==> src/rtl/alu_arbiter_if.sv <==
// alu_arbiter_if: bundles the two requester channels and the shared-ALU channel of alu_arbiter.
//   Requester side : req0/req1, op1_x/op2_x, opcode0/1 (to arbiter);
//                    ack0/1, res0/1, flags0/1 {v,n,z}, busy (from arbiter).
//   ALU side       : alu_op1/alu_op2/alu_opcode (from arbiter);
//                    alu_res, alu_z/alu_n/alu_v (from the combinational ALU).
//   slave  modport : seen by the arbiter.
//   master modport : seen by the environment (requesters and ALU).
interface alu_arbiter_if;
  logic        req0;
  logic        req1;
  logic [31:0] op1_0;
  logic [31:0] op2_0;
  logic [31:0] op1_1;
  logic [31:0] op2_1;
  logic [3:0]  opcode0;
  logic [3:0]  opcode1;
  logic        ack0;
  logic        ack1;
  logic [31:0] res0;
  logic [31:0] res1;
  logic [2:0]  flags0;
  logic [2:0]  flags1;
  logic        busy;
  logic [31:0] alu_op1;
  logic [31:0] alu_op2;
  logic [3:0]  alu_opcode;
  logic [31:0] alu_res;
  logic        alu_z;
  logic        alu_n;
  logic        alu_v;

  modport slave (
    input  req0, req1, op1_0, op2_0, op1_1, op2_1, opcode0, opcode1,
    input  alu_res, alu_z, alu_n, alu_v,
    output ack0, ack1, res0, res1, flags0, flags1, busy,
    output alu_op1, alu_op2, alu_opcode
  );

  modport master (
    output req0, req1, op1_0, op2_0, op1_1, op2_1, opcode0, opcode1,
    output alu_res, alu_z, alu_n, alu_v,
    input  ack0, ack1, res0, res1, flags0, flags1, busy,
    input  alu_op1, alu_op2, alu_opcode
  );
endinterface

==> src/rtl/alu_arbiter.sv <==
// alu_arbiter: shares one combinational ALU between two requesters.
//   Sequence per operation: IDLE (arbitrate + latch) -> EXEC (capture result) -> DONE -> IDLE,
//   with the ack pulse registered on the DONE->IDLE edge (ack two edges after the grant edge).
// Ports:
//   CLK  : clock, rising edge
//   nRST : asynchronous active-low reset
//   bus  : alu_arbiter_if.slave (requester channels, results/flags/acks, busy, ALU channel)
// Configuration:
//   ALU_ARB_RR_EN defined   -> round-robin on ties (requester not granted last wins)
//   ALU_ARB_RR_EN undefined -> requester 0 always wins ties
module alu_arbiter (
  input logic         CLK,
  input logic         nRST,
  alu_arbiter_if.slave bus
);

  typedef enum logic [1:0] {
    StIdle = 2'b00,
    StExec = 2'b01,
    StDone = 2'b10
  } state_e;

  state_e      state_q, state_d;

  logic        id_q;
  logic [31:0] op1_q;
  logic [31:0] op2_q;
  logic [3:0]  opcode_q;
  logic [31:0] res0_q;
  logic [31:0] res1_q;
  logic [2:0]  flags0_q;
  logic [2:0]  flags1_q;
  logic        ack0_q;
  logic        ack1_q;

  logic        any_req;
  logic        grant_id;

  assign any_req = bus.req0 | bus.req1;

`ifdef ALU_ARB_RR_EN
  logic last_q;

  // On a tie the requester not served last wins; otherwise the sole requester wins.
  always_comb begin
    if (bus.req0 && bus.req1) begin
      grant_id = ~last_q;
    end else begin
      grant_id = bus.req1;
    end
  end

  // Reset value 1 makes requester 0 win the first tie.
  always_ff @(posedge CLK or negedge nRST) begin
    if (!nRST) begin
      last_q <= 1'b1;
    end else if (state_q == StDone) begin
      last_q <= id_q;
    end
  end
`else
  // Fixed priority: requester 0 wins whenever it asks.
  always_comb begin
    grant_id = ~bus.req0;
  end
`endif

  // State register
  always_ff @(posedge CLK or negedge nRST) begin
    if (!nRST) begin
      state_q <= StIdle;
    end else begin
      state_q <= state_d;
    end
  end

  // Next-state logic
  always_comb begin
    state_d = state_q;
    case (state_q)
      StIdle:  if (any_req) state_d = StExec;
      StExec:  state_d = StDone;
      StDone:  state_d = StIdle;
      default: state_d = StIdle;
    endcase
  end

  // Datapath registers: operands latched only at the grant edge, so later operand changes and
  // dropped requests cannot disturb an operation in flight.
  always_ff @(posedge CLK or negedge nRST) begin
    if (!nRST) begin
      id_q     <= 1'b0;
      op1_q    <= '0;
      op2_q    <= '0;
      opcode_q <= '0;
      res0_q   <= '0;
      res1_q   <= '0;
      flags0_q <= '0;
      flags1_q <= '0;
      ack0_q   <= 1'b0;
      ack1_q   <= 1'b0;
    end else begin
      ack0_q <= 1'b0;
      ack1_q <= 1'b0;
      case (state_q)
        StIdle: begin
          if (any_req) begin
            id_q     <= grant_id;
            op1_q    <= grant_id ? bus.op1_1   : bus.op1_0;
            op2_q    <= grant_id ? bus.op2_1   : bus.op2_0;
            opcode_q <= grant_id ? bus.opcode1 : bus.opcode0;
          end
        end
        StExec: begin
          if (id_q) begin
            res1_q   <= bus.alu_res;
            flags1_q <= {bus.alu_v, bus.alu_n, bus.alu_z};
          end else begin
            res0_q   <= bus.alu_res;
            flags0_q <= {bus.alu_v, bus.alu_n, bus.alu_z};
          end
        end
        StDone: begin
          ack0_q <= ~id_q;
          ack1_q <= id_q;
        end
        default: ;
      endcase
    end
  end

  // Outputs: all registered, ALU driven only from latched values.
  always_comb begin
    bus.busy       = (state_q != StIdle);
    bus.ack0       = ack0_q;
    bus.ack1       = ack1_q;
    bus.res0       = res0_q;
    bus.res1       = res1_q;
    bus.flags0     = flags0_q;
    bus.flags1     = flags1_q;
    bus.alu_op1    = op1_q;
    bus.alu_op2    = op2_q;
    bus.alu_opcode = opcode_q;
  end

endmodule

==> src/flat_wrapper.sv <==
// flat-port wrapper written by rule: the top's interface ports become plain ports
module alu_arbiter_flat 
  (CLK, nRST, bus_req0, bus_req1, bus_op1_0, bus_op2_0, bus_op1_1, bus_op2_1, bus_opcode0, bus_opcode1, bus_alu_res, bus_alu_z, bus_alu_n, bus_alu_v, bus_ack0, bus_ack1, bus_res0, bus_res1, bus_flags0, bus_flags1, bus_busy, bus_alu_op1, bus_alu_op2, bus_alu_opcode);
  alu_arbiter_if bus_i ();
  input logic CLK;
  input logic nRST;
  input wire logic [$bits(bus_i.req0)-1:0] bus_req0;
  input wire logic [$bits(bus_i.req1)-1:0] bus_req1;
  input wire logic [$bits(bus_i.op1_0)-1:0] bus_op1_0;
  input wire logic [$bits(bus_i.op2_0)-1:0] bus_op2_0;
  input wire logic [$bits(bus_i.op1_1)-1:0] bus_op1_1;
  input wire logic [$bits(bus_i.op2_1)-1:0] bus_op2_1;
  input wire logic [$bits(bus_i.opcode0)-1:0] bus_opcode0;
  input wire logic [$bits(bus_i.opcode1)-1:0] bus_opcode1;
  input wire logic [$bits(bus_i.alu_res)-1:0] bus_alu_res;
  input wire logic [$bits(bus_i.alu_z)-1:0] bus_alu_z;
  input wire logic [$bits(bus_i.alu_n)-1:0] bus_alu_n;
  input wire logic [$bits(bus_i.alu_v)-1:0] bus_alu_v;
  output wire logic [$bits(bus_i.ack0)-1:0] bus_ack0;
  output wire logic [$bits(bus_i.ack1)-1:0] bus_ack1;
  output wire logic [$bits(bus_i.res0)-1:0] bus_res0;
  output wire logic [$bits(bus_i.res1)-1:0] bus_res1;
  output wire logic [$bits(bus_i.flags0)-1:0] bus_flags0;
  output wire logic [$bits(bus_i.flags1)-1:0] bus_flags1;
  output wire logic [$bits(bus_i.busy)-1:0] bus_busy;
  output wire logic [$bits(bus_i.alu_op1)-1:0] bus_alu_op1;
  output wire logic [$bits(bus_i.alu_op2)-1:0] bus_alu_op2;
  output wire logic [$bits(bus_i.alu_opcode)-1:0] bus_alu_opcode;
  assign bus_i.req0 = bus_req0;
  assign bus_i.req1 = bus_req1;
  assign bus_i.op1_0 = bus_op1_0;
  assign bus_i.op2_0 = bus_op2_0;
  assign bus_i.op1_1 = bus_op1_1;
  assign bus_i.op2_1 = bus_op2_1;
  assign bus_i.opcode0 = bus_opcode0;
  assign bus_i.opcode1 = bus_opcode1;
  assign bus_i.alu_res = bus_alu_res;
  assign bus_i.alu_z = bus_alu_z;
  assign bus_i.alu_n = bus_alu_n;
  assign bus_i.alu_v = bus_alu_v;
  assign bus_ack0 = bus_i.ack0;
  assign bus_ack1 = bus_i.ack1;
  assign bus_res0 = bus_i.res0;
  assign bus_res1 = bus_i.res1;
  assign bus_flags0 = bus_i.flags0;
  assign bus_flags1 = bus_i.flags1;
  assign bus_busy = bus_i.busy;
  assign bus_alu_op1 = bus_i.alu_op1;
  assign bus_alu_op2 = bus_i.alu_op2;
  assign bus_alu_opcode = bus_i.alu_opcode;
  alu_arbiter u_core (.CLK(CLK), .nRST(nRST), .bus(bus_i));
endmodule
==> config.mk <==
export PLATFORM = asap7
export DESIGN_NAME = alu_arbiter_flat
export DESIGN_NICKNAME = d
export VERILOG_FILES = /design/src/rtl/alu_arbiter_if.sv /design/src/rtl/alu_arbiter.sv /design/src/flat_wrapper.sv
export SDC_FILE = /design/constraint.sdc
export NUM_CORES = 1
export LEC_CHECK = 0
export CORE_ASPECT_RATIO = 1.5
export CORE_MARGIN = 1.5
export CORE_UTILIZATION = 45
export CORNER = WC
export CTS_CLUSTER_SIZE = 40
export DETAILED_ROUTE_END_ITERATION = 10
export DONT_BUFFER_PORTS = 1
export PLACE_DENSITY = 0.74
export SLEW_MARGIN = 20
export SYNTH_ARGS = -nofsm -noshare
export SYNTH_HDL_FRONTEND = slang
export SYNTH_SLANG_ARGS = --single-unit
==> constraint.sdc <==
# times in ps, capacitances in fF
create_clock -name CLK -period 318 [get_ports CLK]
set_input_delay 63.6 -clock CLK [delete_from_list [all_inputs] [get_ports CLK]]
set_output_delay 63.6 -clock CLK [all_outputs]
set_load 2 [all_outputs]
Word-level counts from Yosys, hierarchy flattened
Cells that the tools add are included.
{"block": "word_totals", "regBits": 143, "inputBits": 175, "output_inout_bits": 141, "word_cells": 29}
{"block": "classes", "eq_ne": 3, "mux": 7, "bitwise": 3, "reduce_logical": 5}
{"cell": "$mux 32", "n": 2}
{"cell": "$reduce_and 2->1", "n": 3}
{"cell": "$mux 4", "n": 1}
{"cell": "$pmux 2 s2", "n": 1}
{"cell": "$eq 2x1->1 const B", "n": 1}
{"cell": "$eq 2x2->1 const B", "n": 1}
{"cell": "$logic_not 2->1", "n": 1}
{"cell": "$mux 1", "n": 2}
{"cell": "$mux 2", "n": 1}
{"cell": "$ne 2x1->1 const B", "n": 1}
{"cell": "$not 1->1", "n": 2}
{"cell": "$reduce_bool 2->1", "n": 1}
{"cell": "$or 1x1->1", "n": 1}

Logic depth before layout (Yosys ltp)
Gate-level depths: netlist of the first run.
{"block": "logic_depth", "word_depth": 3, "ltp_mapped": 7, "mapped_depth_nobuf": 5}

Least setup slack after synthesis of the first run
No wires, ideal clock.
{"block": "synth_timing", "path_kind": "register to register", "from": "register u_core.state_q[0]", "to": "register u_core.op2_q[10], in the netlist u_core.bus.alu_op2[10]", "setup_ps": 37.8, "arrival_time_ps": 327.7, "required_ps": 280.2, "path_slack_ps": -47.5, "stages_incl_launch_ff": 8, "path_buffers": 2, "synth_period_minus_slack_ps": 365.5, "cell_sequence": "DFFASRHQNx1 -> AND2x2 -> OAI21x1 -> INVx3 -> BUFx6f -> BUFx6f -> OA211x2 -> AOI21x1"}
{"block": "synth_via", "elab_chain_cells": 2}
{"element": "start, declared", "line_no": "alu_arbiter.sv:23", "source": "state_e state_q, state_d;"}
{"element": "start signal, assigned", "line_no": "alu_arbiter.sv:71", "source": "state_q <= StIdle;"}
{"element": "start signal, assigned", "line_no": "alu_arbiter.sv:73", "source": "state_q <= state_d;"}
{"element": "$logic_not 2->1", "line_no": "alu_arbiter.sv:105", "source": "case (state_q)"}
{"element": "$reduce_and 2->1 (no source line)"}
{"element": "end signal, assigned", "line_no": "alu_arbiter.sv:110", "source": "op2_q <= grant_id ? bus.op2_1 : bus.op2_0;"}
{"element": "end, declared", "line_no": "alu_arbiter.sv:27", "source": "logic [31:0] op2_q;"}
No other way between the ends.
A chain may end at the register's enable or synchronous reset.

Final worst setup path of the first run
{"block": "layout_timing", "from": "register u_core.state_q[0]", "to": "register u_core.op2_q[12], in the netlist u_core.bus.alu_op2[12]"}
The elaborated chain is that of the path after synthesis.

==> summary.md, run 1 <==
| Metric | Value |
|---|---|
| Avg Inst Size Synth | roughly 0.14 µm² |
| Crit path max-delay family | compound AO/OA/AOI/OAI gates |
| Flop-to-flop setup slack | -60 ps |
| Largest net degree at the start of global routing | about 140 |
| Syn Inst Count | 770 |
| I/O Pins | around 320 |
| Synthesis Warnings | 1 |
| Post-synthesis sequential area ratio | just over 50% |
| Worst setup SP type | register |
| Fin worst setup slack | -59.7 ps |
| Layout Nets | 1,513 |
| # rows | 68 |
| GRT Util Overall | around 10% |
| Share of cells above drive strength 1 | 54.0% |
| Final Max Tran Viols | 8 |
| Routed WL per cell | 2.24 µm |
| Total iterations of the first detailed-routing run | 4 |
| Fin crit share | 119% |
| CTS tree | built |
| Relative slew slack | -0.527% |
| Reg-to-reg endpoint | u_core.bus.alu_op2[12] |
| Leakage | 1510 nW |
| WP data required | roughly 400 ps |
| Critical path class | register to register |
| Netlist cell types | 17 |
| Port bufs | 0 |
| Slew of the pin with the lowest slew margin | 322 ps |
| Fin area | between 150 and 200 µm² |
| Vias | just under 10,000 |
| CP Data Arrival Time | 463 ps |
| Fillers | about 870 |
| Number of buffers created by CTS | 17 |
| Yosys reg bits | between 100 and 150 |
| Max-cap check violation count | 0 |
| Antenna viol nets, final | 0 |
| CTS max path bufs | 2 |
| Max Freq | 2650 MHz |
| Setup violators final | between 150 and 200 |
| Clock Skew | roughly 6.7 ps |
| DPL Wire Length | 1930 µm |
| FFs w/ async S/R, synth | 100% |
| Final setup TNS | -5961 ps |
| Final Critical Period | around 380 ps |
| Antenna diodes | 0 |
| Placed Area | between 100 and 150 µm² |
| 1st-iter DRT viols | 234 |
| Synth area leaders | DFFASRHQNx1, INVx1, AOI21x1, OA211x2, NAND2x1 |
| Pwr dens | ~16,000 mW/mm² |
| Number of global-route vias before repair | slightly above 8,000 |
| Total die area | 335 µm² |
| CTS root buf | BUFx4 |
| M3 routed WL | 1670 µm |
| R2R depth | 7 |
| CP bufs+invs | 3 |
| Worst-path clk slew | 23 ps |
| Endpoint class of the critical path | register |
| Global-route wire length before repair | 4430 µm |
| Width of the die | approximately 15 µm |
| Min-Delay Path Class | primary input to async pin |
| CP max-delay cell | DFFASRHQNx1 |
| Routed length on M4 | ~500 µm |
| Peak supply drop | 6.92 mV |
| DR vias/cell | about 6.6 |
| Core Region | 228 µm² |
| Worst skew pair latency | about 120 ps |
| Hold WS | 13.3 ps |
| Placer Congestion | just under 0.6 |
| Hold Vio Cnt, Final | 0 |
| Sink Count | 143 |
| Gr ovfl total | 0 |
| Most common cell in the netlist | INVx1 |
| Detailed-route wire length | 3330 µm |
| Starting Density | 45.8% |
| DRC errors left | 0 |
| RSZ-0062 raised after global routing | true |
| Post-synth top area share | slightly above 50% |
| Layout area overhead | 47.6% |
| Max incr delay on CP | between 90 and 100 ps |
| DRT M2 WL | 945 µm |
| Yosys top cell by area | DFFASRHQNx1 |
| Die height | 21.7 µm |
| Mapped Area | ~100 µm² |
| Htree depth | 4 |
| Cells along the critical path | AND2x2, BUFx3, OAI21x1, INVx3, BUFx12f, OA211x2, AOI21x1 |
| Outcome | finished with violations |
| Most frequent cells after synthesis | INVx1, DFFASRHQNx1, AOI21x1, NAND2x1, OA211x2 |
| Failing checks | slew limit, setup timing |
| Primary FF master, synth | DFFASRHQNx1 |
| R2r startpoint | u_core.state_q[0] |
| CP Max Fanout | 25 |
==> layout by cell type (no fill, tap or decap), types with 17 or more instances in the layout <==
master       instances
AOI21x1             68
OR4x1               35
OA211x2             68
BUFx10              17
AO21x1              36
NAND2x1             68
BUFx2              437
TIEHIx1            143
INVx2              121
OA21x2              36
DFFASRHQNx1        143
AND4x1              35
INVx1               90
==> cells by family after synthesis <==
group                  synth area share (%)
buffers and inverters                  13.2
and+or+nand+nor                        13.0
AOI/OAI and AO/OA                      21.8
DFF                                    51.9
other                                0.0419
==> layout make-up <==
class / instances / area (µm²) / share of cell area (%)
clock inverters: 8 / 0.656 / 0.425
multi-input cells: 353 / 36.5 / 23.7
well taps: 136 / 3.97 / 2.57
clock buffers: 24 / 4.32 / 2.80
inverters: 214 / 11.2 / 7.29
flip-flops and latches: 143 / 54.2 / 35.1
repair buffers: 466 / 37.1 / 24.0
tie cells: 143 / 6.25 / 4.05
==> metrics by stage <==
stage               utilization (%)  worst slack, ps  power, W  instances
finish                         67.7            -59.7   0.00250       1487
global route                   67.7            -72.2   0.00258       1487
CTS                            61.2            -55.5   0.00236       1318
detailed placement             49.4            -21.5   0.00179       1012
global placement               49.4            -20.7   0.00178       1012
floorplan                         -            -47.2   0.00168        912
==> power by group <==
| group | leakage, nW | internal (W) | total [W] | switching [W] |
|---|---|---|---|---|
| clock network | 96.8 | 0.000225 | 0.000386 | 0.000161 |
| logic | 1060 | 0.000546 | 0.00124 | 0.000693 |
| registers | 362 | 0.000748 | 0.000878 | 0.000129 |
==> worst max-delay path by stage <==
| stage | start | end | slack [ps] | depth (start not counted) |
|---|---|---|---|---|
| 2_1_floorplan | u_core.state_q[0] | u_core.bus.alu_op2[10] | -47 | 7 |
| 3_3_place_gp | u_core.state_q[0] | u_core.bus.alu_op1[21] | -21 | 6 |
| 3_5_place_dp | u_core.state_q[0] | u_core.bus.res1[10] | -22 | 4 |
| 4_1_cts | u_core.state_q[0] | bus_busy | -55 | 3 |
| 5_1_grt | u_core.state_q[0] | u_core.bus.alu_op2[12] | -72 | 7 |
| 6_report | u_core.state_q[0] | u_core.bus.alu_op2[12] | -60 | 7 |
==> metal layers <==
layer | vias to the layer above | global-route usage (%) | share of wire [%]
M1 | 3461 | - | -
M2 | 5101 | 20.2 | 28
M3 | 1048 | 20.2 | 50
M4 | 207 | 5.80 | 15
M5 | 0 | 4.49 | 6.3
M6 | 0 | 0 | 0
M7 | - | 0 | 0
==> what timing repair did <==
item | 4_1_cts | 5_1_grt
setup buffers | 52 | 28
hold buffers | 221 | 135
endpoints found under the hold margin | 283 | 106
pin swaps | 1 | 1
gates cloned | 1 | 4
endpoints found under the setup margin | 205 | 279
==> worst min-delay path, delay by kind of cell <==
kind	cells	cell delay (ps)
buffers and inverters	4	120
==> registers in the layout, indices dropped and copies added, names as in the netlist <==
signal                 count
u_core.bus.flags0          3
u_core.state_q             2
u_core.bus.alu_op1        32
u_core.bus.alu_op2        32
u_core.id_q                1
u_core.bus.alu_opcode      4
u_core.bus.ack0            1
u_core.bus.res1           32
u_core.bus.flags1          3
u_core.bus.ack1            1
u_core.bus.res0           32
No activity file was read; power rests on OpenSTA's default activity.
==> run 2: changes to the inputs <==
- CORE_UTILIZATION: 45 -> 50
- PLACE_DENSITY: 0.74 -> 0.8
==> run 2 against run 1 <==
Compared with the run above: the flow finishes with violations (setup timing); power fell by 2.4%; maximum frequency is 1.0% higher; global-route usage up 1.0 points; flip-flop and latch count unchanged; hold slack got worse by 2.8 ps; clock skew decreased by 0.094 ps; combinational power decreased by 6%; die area fell by 8.4%; sequential share of layout area grew 0.82 points.
==> summary.md, run 2 (same netlist as run 1, synthesis figures left out) <==
| Metric | Value |
|---|---|
| 1st-iter DRT viols | 256 |
| M3 routed WL | ~1700 µm |
| DR vias/cell | 6.76 |
| Sink Count | approximately 140 |
| Antenna viol nets, final | 0 |
| Starting Density | around half |
| CP bufs+invs | 3 |
| Total iterations of the first detailed-routing run | 4 |
| Critical path class | register to register |
| Gr busiest metal | M3 |
| Max-cap check violation count | 0 |
| CP max-delay cell | DFFASRHQNx1 |
| CTS max path bufs | 2 |
| Worst-path clk slew | about 22 ps |
| Number of global-route vias before repair | around 8,300 |
| Htree depth | 4 |
| CP Data Arrival Time | around 460 ps |
| CTS root buf | BUFx4 |
| Fillers | ~750 |
| Pwr dens | roughly 16,000 mW/mm² |
| Routed length on M4 | just under 600 µm |
| Share of cells above drive strength 1 | about half |
| Clock Skew | about 6.6 ps |
| Peak supply drop | between 4 and 5 mV |
| I/O Pins | 316 |
| Leakage | ~1400 nW |
| Hold Vio Cnt, Final | 0 |
| Fin crit share | 118% |
| Relative slew slack | a little under a third |
| Largest net degree at the start of global routing | 144 |
| Total die area | 307 µm² |
| # rows | between 60 and 70 |
| Placer Congestion | 0.575 |
| Worst setup SP type | register |
| CTS tree | built |
| M2 GRT Util | around a fifth |
| Max incr delay on CP | 92 ps |
| Die height | slightly above 20 µm |
| Cells along the critical path | AND2x2, BUFx3, OAI21x1, INVx3, BUFx12f, OA211x2, AOI21x1 |
| RSZ-0062 raised after global routing | true |
| DRC errors left | 0 |
| Failing checks | setup timing |
| GRT Util Overall | between 10% and 20% |
| Core Region | about 210 µm² |
| Final Max Tran Viols | 0 |
| R2r startpoint | u_core.state_q[1] |
| Port bufs | 0 |
| Place WS | -23.8 ps |
| Multi-input gate area | about 37 µm² |
| Final Critical Period | 374 ps |
| M4 Use GR | under 10% |
| Number of buffers created by CTS | 17 |
| Setup violators final | about 170 |
| Routed WL per cell | roughly 2.3 µm |
| Detailed-route wire length | around 3400 µm |
| DPL Wire Length | 1890 µm |
| Slew of the pin with the lowest slew margin | ~220 ps |
| Fin worst setup slack | -55.9 ps |
| Gr ovfl total | 0 |
| Commonest non-fill, non-tap cell in the layout | BUFx2 |
| Crit path max-delay family | compound AO/OA/AOI/OAI gates |
| Hold WS | about 11 ps |
| Endpoint class of the critical path | register |
| CP Max Fanout | 29 |
| M3 Usage GRT | a little under a quarter |
| Max Freq | around 2700 MHz |
| Global-route wire length before repair | 4370 µm |
| Outcome | finished with violations |
| Min-Delay Path Class | primary input to register |
| Most frequent cells in the layout | BUFx2, DFFASRHQNx1, TIEHIx1 |
| Antenna diodes | 0 |
| WP data required | ~400 ps |
| Worst skew pair latency | 121 ps |
| Vias | about 9,800 |
| CP startpoint | u_core.state_q[1] |
| Layout area overhead | 44.2% |
| Layout Nets | between 1,000 and 1,500 |
| Hold Crit Start | bus_req0 |
| Seq. cell area | 54.2 µm² |
| Width of the die | approximately 15 µm |
| DRT M2 WL | roughly 860 µm |
## run 2: area by class of cell
cell class	instances	share of cell area, %
clock inverter	10	0.716
clock buffer	22	2.89
tap	130	2.51
tie	143	4.15
timing repair buffer	435	22.5
inverter	214	7.03
sequential	143	36.0
multi-input combinational	353	24.2
## run 2: final timing paths
path / end / slack (ps) / cells past startpoint
hold / removal: u_core.id_q / 11 / 4
setup reg to reg: u_core.bus.alu_op2[6] / -56 / 7
hold reg to reg: u_core.bus.alu_op1[16] / 91 / 1
setup / recovery: u_core.bus.alu_op2[6] / -56 / 7
max in group asynchronous: u_core.bus.res1[25] / 165 / 5
min in group asynchronous: u_core.bus.res0[6] / 19 / 4
## run 2: routing by layer
layer	up-vias	share of wire, %
M2	5032	25
M6	0	0
M3	1137	51
M4	238	17
M1	3399	-
M5	0	6.8
M7	-	0
## run 2: timing repair
action                                  4_1_cts  5_1_grt
endpoints found under the hold margin       283      108
setup buffers                                55        0
endpoints found under the setup margin      207      279
pin swaps                                     1        0
gates cloned                                  1        0
hold buffers                                220      132
## run 2: worst min-delay path: stages
cell	delay, ps
INVx1	6
BUFx2	25
OA21x2	34
BUFx2	26
## run 2: power by group
part | switching, W | total, W | internal (W)
sequential | 0.000125 | 0.000874 | 0.000748
combinational | 0.000676 | 0.00117 | 0.000489
clock | 0.000168 | 0.000402 | 0.000235
## run 2: metrics by stage
step | instances | total power (W) | utilization, % | cell area (µm²) | TNS, ps
floorplan | 912 | 0.00168 | - | 111 | -3299
global placement | 1008 | 0.00178 | 54.5 | 113 | -1293
detailed placement | 1008 | 0.00179 | 54.5 | 113 | -1720
CTS | 1316 | 0.00237 | 67.7 | 140 | -4259
global route | 1450 | 0.00252 | 73.0 | 151 | -7046
finish | 1450 | 0.00244 | 73.0 | 151 | -4482
==> run 3: changes to the inputs <==
- CTS_CLUSTER_SIZE: 40 -> default
- PLACE_DENSITY: 0.8 -> 0.78
- TNS_END_PERCENT: default -> 5
- clock period: 318 -> 470 ps (I/O delays scaled with it)
==> run 3 against run 2 <==
Compared with the run above: the run now ends clean; cell area fell by 13%; die area stayed put; power fell by 37%; sequential share of layout area up 5.4 points; via count is 15% lower; clock skew grew 1.1 ps; sequential power is 33% lower; non-clock buffer count down 240; setup slack gained 62 ps; flip-flop and latch count stayed put; routed wire length fell by 19%; critical path type unchanged; largest cell class unchanged.
==> summary.md, run 3 (same netlist as run 1, synthesis figures left out) <==
| Metric | Value |
|---|---|
| Peak supply drop | roughly 3.5 mV |
| 1st-iter DRT viols | between 300 and 400 |
| CTS max path bufs | 2 |
| Global-route wire length before repair | around 4000 µm |
| Antenna viol nets, final | 0 |
| Fin util | between 60% and 70% |
| Min-Delay Path Class | primary input to register |
| Endpoint class of the critical path | register |
| Final setup TNS | 0 ps |
| CTS root buf | BUFx4 |
| R2r startpoint | u_core.state_q[0] |
| Gr ovfl total | 0 |
| Pwr dens | about 12,000 mW/mm² |
| Layout area overhead | 25.6% |
| RSZ-0062 raised after global routing | false |
| Max Freq | 2160 MHz |
| Placed cell count | a little under 1,000 |
| Hold Vio Cnt, Final | 0 |
| Number of buffers created by CTS | 17 |
| DRC errors left | 0 |
| Placer Congestion | just under 0.6 |
| Cells along the critical path | AND2x2, OAI21x1, INVx4, OA211x2, BUFx2, AOI21x1 |
| Share of cells above drive strength 1 | between 30% and 40% |
| Core Region | around 210 µm² |
| Final Critical Period | about 460 ps |
| WP data required | 556 ps |
| R2R depth | 6 |
| DPL Wire Length | between 1500 and 2000 µm |
| Detailed-route wire length | approximately 2700 µm |
| Vias | about 8,300 |
| Critical path class | register to register |
| Starting Density | around half |
| I/O Pins | 316 |
| Layout Nets | ~1,200 |
| Max incr delay on CP | between 100 and 150 ps |
| Post-Layout Cell Count | 1,210 |
| Largest net degree at the start of global routing | about 140 |
| Commonest non-fill, non-tap cell in the layout | INVx1 |
| Outcome | finished clean |
| Clock Skew | between 7 and 8 ps |
| Worst setup SP type | register |
| Port bufs | 0 |
| Fillers | 952 |
| Total iterations of the first detailed-routing run | 4 |
| Flop-to-flop setup slack | 6 ps |
| Htree depth | 4 |
| Hold Crit Endpoint | u_core.state_q[0] |
| Routed WL per cell | ~2.3 µm |
| CP Data Arrival Time | about 550 ps |
| Hold Path Depth | 2 |
| DR vias/cell | just under 7 |
| CP Max Fanout | between 60 and 70 |
| CP max-delay cell | OA211x2 |
| Relative slew slack | roughly 23% |
| # rows | 65 |
| Most frequent cells in the layout | INVx1, BUFx2, DFFASRHQNx1, TIEHIx1 |
| Leakage | between 1000 and 1500 nW |
| Sink Count | around 140 |
| Slew of the pin with the lowest slew margin | between 200 and 250 ps |
| Antenna diodes | 0 |
| Max-cap check violation count | 0 |
| CTS tree | built |
| Worst skew pair latency | 122 ps |
| GRT Util Overall | between 10% and 20% |
| Pwr Total | about 0.0015 W |
| Multi-input gate area | roughly 36 µm² |
| Worst-path clk slew | 22 ps |
| Setup violators final | 0 |
| Width of the die | between 10 and 15 µm |
| Die height | ~21 µm |
| Fin crit share | 98.6% |
| Number of global-route vias before repair | roughly 7,700 |
| Hold Crit Start | bus_req1 |
| Reg-to-reg endpoint | u_core.bus.alu_op1[16] |
| Total die area | 307 µm² |
| Seq. cell area | roughly 54 µm² |
| Final Max Tran Viols | 0 |
## run 3: layout make-up
class	count	area share (%)
clock buffer	26	3.78
clock inverter	6	0.378
inverter	214	7.19
multi-input combinational	353	27.8
sequential	143	41.3
tap	130	2.89
tie	143	4.77
timing repair buffer	195	11.9
## run 3: critical path: cells and delay by family, from the launching register on
kind / cells / cell delay [ps]
buffers and inverters: 2 / 84
AO/OA/AOI/OAI: 3 / 148
AND/OR/NAND/NOR: 1 / 49
flip-flops: 1 / 105
## run 3: stage by stage
stage / hold slack [ps] / area [µm²] / setup WS [ps]
detailed placement: 69.3 / 111 / 36.8
global placement: 69.7 / 111 / 38.6
finish: 15.6 / 131 / 6.36
global route: 6.12 / 131 / 4.53
floorplan: 65.8 / 111 / 105
CTS: 0.138 / 129 / 5.94
## run 3: repair_timing
item,4_1_cts,5_1_grt
hold endpoints to repair,247,40
setup buffers,0,3
hold buffers,171,7
endpoints found under the setup margin,0,54
## run 3: how the worst max path moves through the flow
stage	start	cells past startpoint	slack [ps]	endpoint
2_1_floorplan	u_core.state_q[0]	7	105	u_core.bus.alu_op2[10]
3_3_place_gp	u_core.state_q[0]	5	39	u_core.bus.alu_op1[11]
3_5_place_dp	u_core.state_q[0]	5	37	u_core.bus.alu_op1[12]
4_1_cts	u_core.state_q[0]	6	6	u_core.bus.alu_op1[31]
5_1_grt	u_core.state_q[0]	6	5	u_core.bus.alu_op1[16]
6_report	u_core.state_q[0]	6	6	u_core.bus.alu_op1[16]
## run 3: layer usage
metal,routed length (µm),part of all wire (%),track usage (%)
M7,0,0,0
M6,0,0,0
M5,240,8.7,5.53
M4,465,17,5.81
M3,1270,46,20.5
M2,770,28,20.8
## run 3: where the power goes
group	internal (W)	switching (W)
Clock	0.000173	0.000108
Combinational	0.000279	0.000406
Sequential	0.000506	0.0000758
